[src/rtl/bridge_gate_ctrl.sv]
// rtl/bridge_gate_ctrl.sv - DRSSTC bridge gate driver with dead time, max on-time and OCD shutdown
module bridge_gate_ctrl #(
    parameter int CLK_MHZ   = 100,
    parameter int DEAD_NS   = 100,
    parameter int MAX_ON_US = 200
) (
    input  logic clk,
    input  logic rst_n,
    input  logic phase,
    input  logic en,
    input  logic ocd,
    output logic hi,
    output logic lo,
    output logic active,
    output logic fault
);
    localparam int DEAD_CYC   = CLK_MHZ * DEAD_NS / 1000;
    localparam int MAX_ON_CYC = CLK_MHZ * MAX_ON_US;
    localparam int ON_W       = $clog2(MAX_ON_CYC + 1);
    localparam int DEAD_W     = $clog2(DEAD_CYC + 1);

    generate
        if (DEAD_CYC < 1) begin : g_dead_chk
            $error("bridge_gate_ctrl: dead time must be at least one clock cycle");
        end
    endgenerate

    typedef enum logic [2:0] {IDLE, ARM, RUN, STOP, LOCK} state_t;

    logic [1:0] ph_sync, en_sync, ocd_sync;
    logic       ph_d;
    logic       ph_s, en_s, ocd_s, ph_edge;

    state_t            state, state_nxt;
    logic [DEAD_W-1:0] dead_cnt, dead_nxt;
    logic [ON_W-1:0]   on_cnt, on_nxt;
    logic              hi_nxt, lo_nxt, fault_nxt, active_nxt;

    assign ph_s    = ph_sync[1];
    assign en_s    = en_sync[1];
    assign ocd_s   = ocd_sync[1];
    assign ph_edge = ph_s ^ ph_d;

    always_ff @(posedge clk or negedge rst_n) begin
        if (!rst_n) begin
            ph_sync  <= 2'b00;
            en_sync  <= 2'b00;
            ocd_sync <= 2'b00;
            ph_d     <= 1'b0;
        end else begin
            ph_sync  <= {ph_sync[0], phase};
            en_sync  <= {en_sync[0], en};
            ocd_sync <= {ocd_sync[0], ocd};
            ph_d     <= ph_s;
        end
    end

    always_ff @(posedge clk or negedge rst_n) begin
        if (!rst_n) begin
            state    <= IDLE;
            dead_cnt <= '0;
            on_cnt   <= '0;
            hi       <= 1'b0;
            lo       <= 1'b0;
            active   <= 1'b0;
            fault    <= 1'b0;
        end else begin
            state    <= state_nxt;
            dead_cnt <= dead_nxt;
            on_cnt   <= on_nxt;
            hi       <= hi_nxt;
            lo       <= lo_nxt;
            active   <= active_nxt;
            fault    <= fault_nxt;
        end
    end

    always_comb begin
        state_nxt = state;
        dead_nxt  = dead_cnt;
        on_nxt    = on_cnt;
        hi_nxt    = hi;
        lo_nxt    = lo;
        fault_nxt = fault;

        // Shared drive rule for RUN and STOP: every edge opens a fresh dead gap.
        if (state == RUN || state == STOP) begin
            if (ph_edge) begin
                hi_nxt   = 1'b0;
                lo_nxt   = 1'b0;
                dead_nxt = DEAD_W'(DEAD_CYC);
            end else if (dead_cnt != '0) begin
                dead_nxt = dead_cnt - DEAD_W'(1);
                if (dead_cnt == DEAD_W'(1)) begin
                    hi_nxt = ph_s;
                    lo_nxt = !ph_s;
                end
            end
        end

        case (state)
            IDLE: begin
                hi_nxt = 1'b0;
                lo_nxt = 1'b0;
                if (en_s) state_nxt = ARM;
            end
            ARM: begin
                hi_nxt = 1'b0;
                lo_nxt = 1'b0;
                if (!en_s) begin
                    state_nxt = IDLE;
                end else if (ph_edge) begin
                    state_nxt = RUN;
                    dead_nxt  = DEAD_W'(DEAD_CYC);
                    on_nxt    = '0;
                end
            end
            RUN: begin
                on_nxt = on_cnt + ON_W'(1);
                if (ocd_s) begin
                    state_nxt = STOP;
                    fault_nxt = 1'b1;
                end else if (!en_s || on_cnt == ON_W'(MAX_ON_CYC - 1)) begin
                    state_nxt = STOP;
                end
            end
            STOP: begin
                if (ph_edge) state_nxt = LOCK;
            end
            LOCK: begin
                hi_nxt = 1'b0;
                lo_nxt = 1'b0;
                if (!en_s) begin
                    state_nxt = IDLE;
                    fault_nxt = 1'b0;
                end
            end
            default: begin
                state_nxt = IDLE;
                hi_nxt    = 1'b0;
                lo_nxt    = 1'b0;
            end
        endcase

        active_nxt = (state_nxt == RUN) || (state_nxt == STOP);
    end
endmodule

[config.mk]
export PLATFORM = asap7
export DESIGN_NAME = bridge_gate_ctrl
export DESIGN_NICKNAME = d
export VERILOG_FILES = /design/src/rtl/bridge_gate_ctrl.sv
export SDC_FILE = /design/constraint.sdc
export NUM_CORES = 1
export LEC_CHECK = 0
export BUFFER_PORTS_ARGS = -buffer_cell BUFx2_ASAP7_75t_R
export CAP_MARGIN = 10
export CORE_MARGIN = 2
export CORE_UTILIZATION = 45
export CORNER = TC
export CTS_CLUSTER_SIZE = 28
export DETAILED_ROUTE_END_ITERATION = 10
export PLACE_DENSITY = 0.67
export SLEW_MARGIN = 5
export SYNTH_ARGS = -nofsm -noshare
export SYNTH_HDL_FRONTEND = slang
export SYNTH_SLANG_ARGS = --single-unit
[constraint.sdc]
# times in ps, capacitances in fF
create_clock -name clk -period 360 [get_ports clk]
set_clock_uncertainty 15 [all_clocks]
set_input_delay 108 -clock clk [delete_from_list [all_inputs] [get_ports clk]]
set_output_delay 108 -clock clk [all_outputs]
set_load 3 [all_outputs]
==> impl_metrics.json, run 1 <==
{
  "fillers": 271,
  "drive_gt1_share_pct": 22.0,
  "dp_hpwl_um": 309,
  "rsz0062_at_grt": "false",
  "worst_ep_required_time_ps": 393,
  "finalCriticalPeriod_ps": 302,
  "synthMostInstantiatedCell": "DFFASRHQNx1",
  "maxCapViolCount": 0,
  "port_buffers": 8,
  "end_kind": "register",
  "synth_top_area_share_pct": 49.7,
  "fin_crit_sh_pct": 84.0,
  "final-seq-area_um2": 12.1,
  "die_x_um": 11.4,
  "worstPathArrival_ps": 335,
  "drtAntennaViolNets": 0,
  "yosysTopAreaCell": "DFFASRHQNx1",
  "core_um2": 51.2,
  "wl_per_cell_um": 1.64,
  "place_congestion": 0.600,
  "grt_util_m3_pct": 7.89,
  "power_density_mw_per_mm2": 10500,
  "grt_pass1_wl_um": 690,
  "syn_inst": 164,
  "yosysSeqAreaShare_pct": 49.7,
  "ys_ff_latch": 32,
  "cts.clk_slew.worst_paths_ps": 31,
  "avgSynthCellArea_um2": 0.149,
  "max-vdd-ir-drop_mv": 1.96,
  "synth_area_leaders": "DFFASRHQNx1 (50%), AO21x1 (5.7%), NOR2x1 (3.9%)",
  "overflow": 0,
  "grt_pass1_vias": 1486,
  "htreeDepth": 2,
  "cts_buffer_depth": 2,
  "holdCritPathClass": "reg -> reg",
  "cts_tree": "built",
  "clkSinkCount": 32,
  "design_power_total_w": 0.000295,
  "busiest_layer": "M2",
  "max_freq_ghz": 3.31,
  "finalWirelength_um": 422,
  "wl_m4_um": 38,
  "yosys_warnings": 1,
  "dieArea_um2": 129,
  "status": "completed",
  "hold_buffers": 0,
  "start_util_pct": 47.7,
  "holdPathStages": 1,
  "routed_via_density": 6.53,
  "ys_types": 30,
  "clockRootBuffer": "BUFx2",
  "syn2layout_area_growth_pct": 14.9,
  "grt_usage_pct": 4.24,
  "finalMaxSlewViolations": 0,
  "synth_common_cells": "DFFASRHQNx1 (32), INVx1 (17), AO21x1 (16)",
  "setup_viol": 0,
  "relSlewSlack_pct": 57.0,
  "cts_buffers": 5,
  "multi_input_area_um2": 10.8,
  "ys.flop_type": "DFFASRHQNx1",
  "hold_viol_final": 0,
  "cts_resized": 0,
  "async_flop_share_pct": 100,
  "die_y_um": 11.4,
  "wl_m2_um": 174,
  "rr_worst_depth": 4,
  "fin_nets": 209,
  "drc": 0,
  "grtUsagem2_pct": 9.76,
  "syn_area_um2": 24.4,
  "insertion_delay_ps": 51,
  "worst_pin_slew_ps": 138,
  "first_iter_violations": 51,
  "postCtsSetupRepairBufs": 0,
  "path_class": "reg -> reg",
  "antenna_cells": 0,
  "setup_tns_ps": 0,
  "dr.pass1.iters": 4,
  "startpoint_type": "register",
  "grt_start_max_net_pins": 33,
  "num_rows": 26,
  "critPathMaxFanout": 8,
  "p_leak_nw": 18.0,
  "use_m4_pct": 2.03,
  "wl_m3_um": 203,
  "vias": 1678,
  "io_pins": 9
}
[sequential cells by signal (all words and copies together), names as in the netlist]
name and count:
on_cnt 15, fault 1, lo 1, ph_sync 2, en_sync 2, ph_d 1
ocd_sync 2, state 3, dead_cnt 4, hi 1
[worst paths after layout]
check | slack [ps] | endpoint | start
min | 31 | ocd_sync[1] | ocd_sync[0]
min reg2reg | 31 | ocd_sync[1] | ocd_sync[0]
max reg2reg | 58 | on_cnt[12] | on_cnt[0]
min in group asynchronous | 62 | on_cnt[4] | rst_n
max | 58 | on_cnt[12] | on_cnt[0]
max in group asynchronous | 240 | state[1] | rst_n
[critical path, stage by stage (launching register included)]
cell and delay, ps:
DFFASRHQNx1 84, OR5x1 72, OR3x1 51, OR5x1 50, AO21x2 25
[metrics by stage]
stage | std cells | util, % | worst slack (ps) | cell area [µm²] | hold slack, ps
2_1_floorplan | 195 | - | 79.8 | 25.7 | 31.6
3_3_place_gp | 249 | 53.4 | 66.5 | 27.3 | 31.9
3_5_place_dp | 249 | 53.4 | 63.2 | 27.3 | 32.2
4_1_cts | 257 | 54.8 | 59.4 | 28.0 | 30.5
5_1_grt | 257 | 54.8 | 49.6 | 28.0 | 31.3
6_report | 257 | 54.8 | 57.7 | 28.0 | 30.7
[layout make-up]
cell class / instances / share of cell area (%)
Sequential cell: 32 / 43.3
Multi-Input combinational cell: 106 / 38.5
Tap cell: 52 / 5.41
Tie cell: 32 / 4.99
Inverter: 18 / 2.86
Timing Repair Buffer: 9 / 2.39
Clock buffer: 7 / 2.29
Clock inverter: 1 / 0.260
[placed cells by master (no fill, tap or decap)]
cell type and n:
XNOR2x1 1, OR5x1 5, BUFx2 14, OA21x2 9, INVx1 17, OA211x2 4
OR4x2 1, AO21x2 2, DFFASRHQNx1 32, BUFx10 1, AO32x1 2, AND3x1 7
AO221x2 1, AND2x2 4, AND4x1 8, BUFx3 1, XOR2x2 1, INVx3 1
NAND2x1 5, OR2x2 4, NOR2x1 11, NOR3x1 1, INVx2 1, TIEHIx1 32
OAI21x1 7, OR3x1 9, AO21x1 16, OA31x2 1, AND5x1 4, AOI21x1 2
NAND3x1 1
[logic make-up (layout without fill, tap and decap cells)]
group | after synthesis | in the layout | synth area share (%)
and+or+nand+nor | 60 | 60 | 23.8
AOI/OAI and AO/OA | 44 | 44 | 19.1
DFF | 32 | 32 | 49.7
buffers and inverters | 25 | 35 | 5.86
xor gates and xnor gates | 2 | 2 | 1.37
other | 1 | 32 | 0.179
[where the power goes]
| part | switching [W] | internal, W |
|---|---|---|
| logic | 0.0000624 | 0.0000463 |
| registers | 0.0000230 | 0.0000980 |
| clock network | 0.0000359 | 0.0000295 |
| total | 0.000121 | 0.000174 |
[routing by layer]
metal	share of wire, %	up-vias
M1	-	629
M2	41	949
M3	48	87
M4	9.0	13
M5	1.4	0
M6	0	0
M7	0	-
Note: power is estimated with default switching activity, not from simulation.
==> inputs of run 2 (changes only) <==
--- a/config.mk
+++ b/config.mk
@@ -5,6 +5,7 @@
 export SDC_FILE = /design/constraint.sdc
 export NUM_CORES = 1
 export LEC_CHECK = 0
+export ABC_AREA = 1
 export BUFFER_PORTS_ARGS = -buffer_cell BUFx2_ASAP7_75t_R
 export CAP_MARGIN = 10
 export CORE_MARGIN = 2
==> constraint.sdc (replaced) <==
# times in ps, capacitances in fF
create_clock -name clk -period 299 [get_ports clk]
set_clock_uncertainty 15 [all_clocks]
set_input_delay 89.7 -clock clk [delete_from_list [all_inputs] [get_ports clk]]
set_output_delay 89.7 -clock clk [all_outputs]
set_load 3 [all_outputs]
==> run 2 against run 1 <==
Against the previous run: sequential power increased by 27%; register-to-register slack got worse by 29 ps; critical path type is now reg -> out; synthesized cell count increased by 3.0%; final cell count increased by 4.7%; design area increased by 4.2%; combinational power increased by 46%; first-iteration DRC count increased by 22%; wire length decreased by 5.9%; largest power group is now combinational cells.
==> impl_metrics.json, run 2 <==
{
  "synth_common_cells": "DFFASRHQNx1 (32), INVx1 (29), OR3x1 (14)",
  "top_regs": "on_cnt: 15 flops, dead_cnt: 4 flops, state: 3 flops",
  "grt_pass1_vias": 1418,
  "synth_area_leaders": "DFFASRHQNx1 (48%), OAI21x1 (5.5%), INVx1 (5.0%)",
  "clockRootBuffer": "BUFx2",
  "top_register": "on_cnt",
  "relSlewSlack_pct": 55.5,
  "grt_usage_pct": 3.84,
  "hold_viol_final": 0,
  "critPathMaxFanout": 4,
  "clkSinkCount": 32,
  "die_y_um": 11.5,
  "ys_ff_latch": 32,
  "setup_tns_ps": 0,
  "path_class": "reg -> out",
  "ys.flop_type": "DFFASRHQNx1",
  "insertion_delay_ps": 51,
  "cts_buffers": 5,
  "dr.pass1.iters": 2,
  "largest_register_ffs": 15,
  "worstPathArrival_ps": 174,
  "multi_input_area_um2": 11.2,
  "wl_m2_um": 149,
  "max-vdd-ir-drop_mv": 3.58,
  "final-seq-area_um2": 12.1,
  "htreeDepth": 2,
  "cp_slowest_cell": "DFFASRHQNx1",
  "end_kind": "output pin",
  "die_x_um": 11.5,
  "async_flop_share_pct": 100,
  "rsz0062_at_grt": "false",
  "hold_buffers": 0,
  "yosysSeqAreaShare_pct": 48.0,
  "drive_gt1_share_pct": 20.9,
  "routed_via_density": 5.87,
  "place_congestion": 0.531,
  "fillers": 287,
  "grt_pass1_wl_um": 663,
  "finalMaxSlewViolations": 0,
  "worst_pin_slew_ps": 142,
  "dp_hpwl_um": 305,
  "holdCritPathClass": "in -> reg",
  "path_cells": "INVx4 > BUFx2",
  "synth_top_area_share_pct": 48.0,
  "worst_ep_required_time_ps": 194,
  "start_util_pct": 46.8,
  "cts_resized": 0,
  "vias": 1579,
  "finalCriticalPeriod_ps": 278,
  "ys_types": 34,
  "postCtsSetupRepairBufs": 0,
  "avgSynthCellArea_um2": 0.149,
  "cts_buffer_depth": 2,
  "drtAntennaViolNets": 0,
  "grt_start_max_net_pins": 33,
  "wl_m4_um": 32,
  "yosysTopAreaCell": "DFFASRHQNx1",
  "port_buffers": 8,
  "status": "completed",
  "fin_nets": 219,
  "io_pins": 9,
  "syn2layout_area_growth_pct": 15.6,
  "whs_ps": 19.4,
  "syn_area_um2": 25.3,
  "drc": 0,
  "finalWirelength_um": 397,
  "p_leak_nw": 18.3,
  "antenna_cells": 0,
  "setup_viol": 0,
  "max_freq_ghz": 3.59,
  "maxCapViolCount": 0,
  "cts.clk_slew.worst_paths_ps": 29,
  "wl_per_cell_um": 1.48,
  "syn_inst": 169,
  "yosys_warnings": 1,
  "synthMostInstantiatedCell": "DFFASRHQNx1",
  "power_density_mw_per_mm2": 13300,
  "dieArea_um2": 132,
  "first_iter_violations": 62,
  "fin_crit_sh_pct": 93.1,
  "startpoint_type": "register",
  "num_rows": 27,
  "mostFrequentLayoutCells": "DFFASRHQNx1 (32), TIEHIx1 (32), INVx1 (29)",
  "overflow": 0,
  "cts_tree": "built",
  "core_um2": 53.9,
  "cpPeakStageDelay_ps": 81,
  "wl_m3_um": 205
}
==> run 2: cell count changes in the layout (fill, tap and decap cells not counted), sizes merged, moves of 6 or more <==
cell   previous run  this run
AOI21             2         8
AO21             18         3
NAND2             5        12
INV              19        32
AND4              8         1
AO22              0         6
==> run 2: layer usage <==
metal,global-route usage (%),part of all wire [%]
M4,1.82,8.1
M7,0,0
M2,8.10,38
M6,0,0
M3,7.52,52
M5,1.32,2.3
==> run 2: cell families (layout without fill, tap and decap cells) <==
group	Yosys count	in the layout	share of synthesized area, %
AO/OA/AOI/OAI	38	38	17.6
XOR/XNOR	4	4	2.54
buffers and inverters	35	50	7.56
flip-flops	32	32	48.0
other	1	32	0.173
AND/OR/NAND/NOR	59	59	24.1
==> run 2: layout make-up <==
cell class / instances / area share [%]
Sequential cell: 32 / 41.5
Multi-Input combinational cell: 101 / 38.2
Tap cell: 54 / 5.39
Inverter: 32 / 5.09
Tie cell: 32 / 4.79
Timing Repair Buffer: 10 / 2.60
Clock buffer: 8 / 2.35
==> run 2: worst paths after layout <==
check	from	to	depth (start not counted)	slack [ps]
worst min-delay path	ocd	ocd_sync[0]	1	19
worst max-delay path	state[1]	active	2	21
worst min register to register	en_sync[0]	en_sync[1]	1	28
worst max register to register	state[1]	on_cnt[3]	6	29
min in group asynchronous	rst_n	on_cnt[7]	1	43
max in group asynchronous	rst_n	state[2]	1	193
==> run 2: per-stage QoR <==
stage          setup slack (ps)  instances  util, %  cell area, µm²  total power, W
6_report                   20.6        269     54.1            29.2        0.000389
5_1_grt                    12.2        269     54.1            29.2        0.000404
4_1_cts                    19.3        269     54.1            29.2        0.000390
3_5_place_dp               31.4        261     52.9            28.5        0.000317
3_3_place_gp               35.4        261     52.9            28.5        0.000312
2_1_floorplan              39.1        200        -            26.6        0.000304
==> run 2: worst max-delay path, delay by kind of cell, from the launching register on <==
| kind | cells | cell delay (ps) |
|---|---|---|
| flops | 1 | 81 |
| buf+inv | 2 | 42 |
==> run 2: where the power goes <==
| group | switching (W) | internal [W] | leakage [nW] |
|---|---|---|---|
| registers | 0.0000272 | 0.000127 | 5.15 |
| logic | 0.0000960 | 0.0000634 | 12.4 |
| clock network | 0.0000406 | 0.0000346 | 0.716 |
| total | 0.000164 | 0.000225 | 18.3 |
==> inputs of run 3 (changes only) <==
--- a/config.mk
+++ b/config.mk
@@ -8,12 +8,13 @@
 export ABC_AREA = 1
 export BUFFER_PORTS_ARGS = -buffer_cell BUFx2_ASAP7_75t_R
 export CAP_MARGIN = 10
-export CORE_MARGIN = 2
 export CORE_UTILIZATION = 45
 export CORNER = TC
 export CTS_CLUSTER_SIZE = 28
 export DETAILED_ROUTE_END_ITERATION = 10
+export GPL_TIMING_DRIVEN = 0
 export PLACE_DENSITY = 0.67
+export SETUP_SLACK_MARGIN = 40.0
 export SLEW_MARGIN = 5
 export SYNTH_ARGS = -nofsm -noshare
 export SYNTH_HDL_FRONTEND = slang
==> run 3 against run 2 <==
Against the previous run: critical path depth unchanged; power increased by 15%; non-clock buffer count increased by 22; wire length unchanged; die area decreased by 32%; critical path type unchanged; critical endpoint unchanged; largest cell class unchanged; largest power group unchanged.
==> impl_metrics.json, run 3 (synthesized netlist as in run 2, its figures left out) <==
{
  "finalWirelength_um": 397,
  "first_iter_violations": 13,
  "port_buffers": 8,
  "startpoint_type": "register",
  "setup_tns_ps": 0,
  "busiest_layer": "M2",
  "worst_ep_required_time_ps": 194,
  "power.share.switching_pct": 39.8,
  "largest_register_ffs": 15,
  "status": "completed",
  "hold_buffers": 0,
  "num_rows": 27,
  "cts_buffers": 5,
  "drc": 0,
  "htreeDepth": 2,
  "die_x_um": 9.49,
  "cts.clk_slew.worst_paths_ps": 30,
  "overflow": 0,
  "die_y_um": 9.49,
  "setup_viol": 0,
  "rsz0062_at_grt": "true",
  "vias": 1658,
  "grt_start_max_net_pins": 33,
  "drive_gt1_share_pct": 30.0,
  "power_density_mw_per_mm2": 14000,
  "internal_power_w": 0.000269,
  "maxCapViolCount": 0,
  "cts_buffer_depth": 2,
  "hold_viol_final": 0,
  "core_um2": 54.3,
  "top_regs": "on_cnt: 15 flops, dead_cnt: 4 flops, state: 3 flops",
  "dp_hpwl_um": 265,
  "drtAntennaViolNets": 0,
  "grt_pass1_wl_um": 651,
  "finalCriticalPeriod_ps": 269,
  "dieArea_um2": 90.1,
  "critPathMaxFanout": 3,
  "max_freq_ghz": 3.72,
  "fin_crit_sh_pct": 89.9,
  "io_pins": 9,
  "use_m4_pct": 2.11,
  "finalMaxSlewViolations": 0,
  "fin_cells": 291,
  "grtUsagem2_pct": 14.0,
  "worst_pin_slew_ps": 141,
  "worstPathArrival_ps": 164,
  "max-vdd-ir-drop_mv": 2.37,
  "path_class": "reg -> out",
  "relSlewSlack_pct": 55.9,
  "grt_pass1_vias": 1414,
  "dr.pass1.iters": 2,
  "place_inst": 262,
  "wl_per_cell_um": 1.36,
  "clockRootBuffer": "BUFx2",
  "start_util_pct": 46.5,
  "routed_via_density": 5.70,
  "pwr-share-clk_pct": 17.0,
  "wl_m3_um": 188,
  "place_congestion": 0.520,
  "antenna_cells": 0,
  "holdCritPathClass": "in -> reg",
  "syn2layout_area_growth_pct": 26.2,
  "grt_usage_pct": 5.82,
  "p_comb_share_pct": 49.7,
  "p_leak_nw": 23.6,
  "final_util_pct": 58.6,
  "clkSinkCount": 32,
  "grt_util_m3_pct": 10.7,
  "r2r_setup_slack_ps": 40,
  "cts_tree": "built",
  "top_register": "on_cnt",
  "insertion_delay_ps": 51,
  "wl_m2_um": 171,
  "fin_nets": 241,
  "wl_m4_um": 28,
  "mostFrequentLayoutCells": "DFFASRHQNx1 (32), TIEHIx1 (32), INVx1 (27)",
  "end_kind": "output pin",
  "seq_power_share_pct": 33.3,
  "p_sw_w": 0.000178
}
## run 3: cell types whose count changed in the layout (fill, tap and decap cells not counted), sizes merged
cell	change
BUF	+22
## run 3: area by class of cell
class                      instances  area (µm²)
timing repair buffer              29        2.71
clock buffer                       8       0.685
tap                               54        1.57
multi-input combinational        101        11.3
fill                             302        22.5
sequential                        32        12.1
inverter                          32        1.52
buffer                             3       0.554
tie                               32        1.40
## run 3: power groups by stage
stage	Clock (W)	Sequential [W]	Combinational [W]
after floorplan	0	0.000155	0.000150
after global placement	0	0.000159	0.000170
after detailed placement	0	0.000159	0.000170
after CTS	0.0000783	0.000150	0.000194
after global routing	0.0000814	0.000151	0.000230
final	0.0000761	0.000149	0.000222
## run 3: worst max-delay path, cell delays in order, from the launching register on
cell and delay (ps):
DFFASRHQNx1 78, INVx4 16, BUFx6f 19
## run 3: layer usage
metal  part of all wire, %  up-vias
M7                       0        -
M6                       0        0
M5                     2.3        0
M4                     7.1       10
M3                      47       70
M2                      43      924
M1                       -      654
## run 3: what timing repair did
item | 4_1_cts | 5_1_grt
gates resized for setup | 5 | 9
pin swaps | 1 | 6
setup buffers | 9 | 12
endpoints found under the setup margin | 9 | 17
## run 3: worst paths after layout
path                            start    endpoint  cells after the start
min in group asynchronous       rst_n          lo                      1
max reg2reg                  state[1]   on_cnt[3]                      7
max in group asynchronous       rst_n   on_cnt[6]                      1
min                                en  en_sync[0]                      1
max                          state[1]      active                      2
min reg2reg                ph_sync[0]  ph_sync[1]                      1
## run 3: per-stage QoR
stage               cell area [µm²]  total power (W)  hold WS (ps)  worst slack [ps]
floorplan                      26.6         0.000305          31.6              42.0
global placement               28.8         0.000328          31.8              28.0
detailed placement             28.8         0.000329          31.9              26.1
CTS                            30.4         0.000423          19.1              30.0
global route                   31.9         0.000462          16.0              23.9
finish                         31.9         0.000447          21.3              30.2
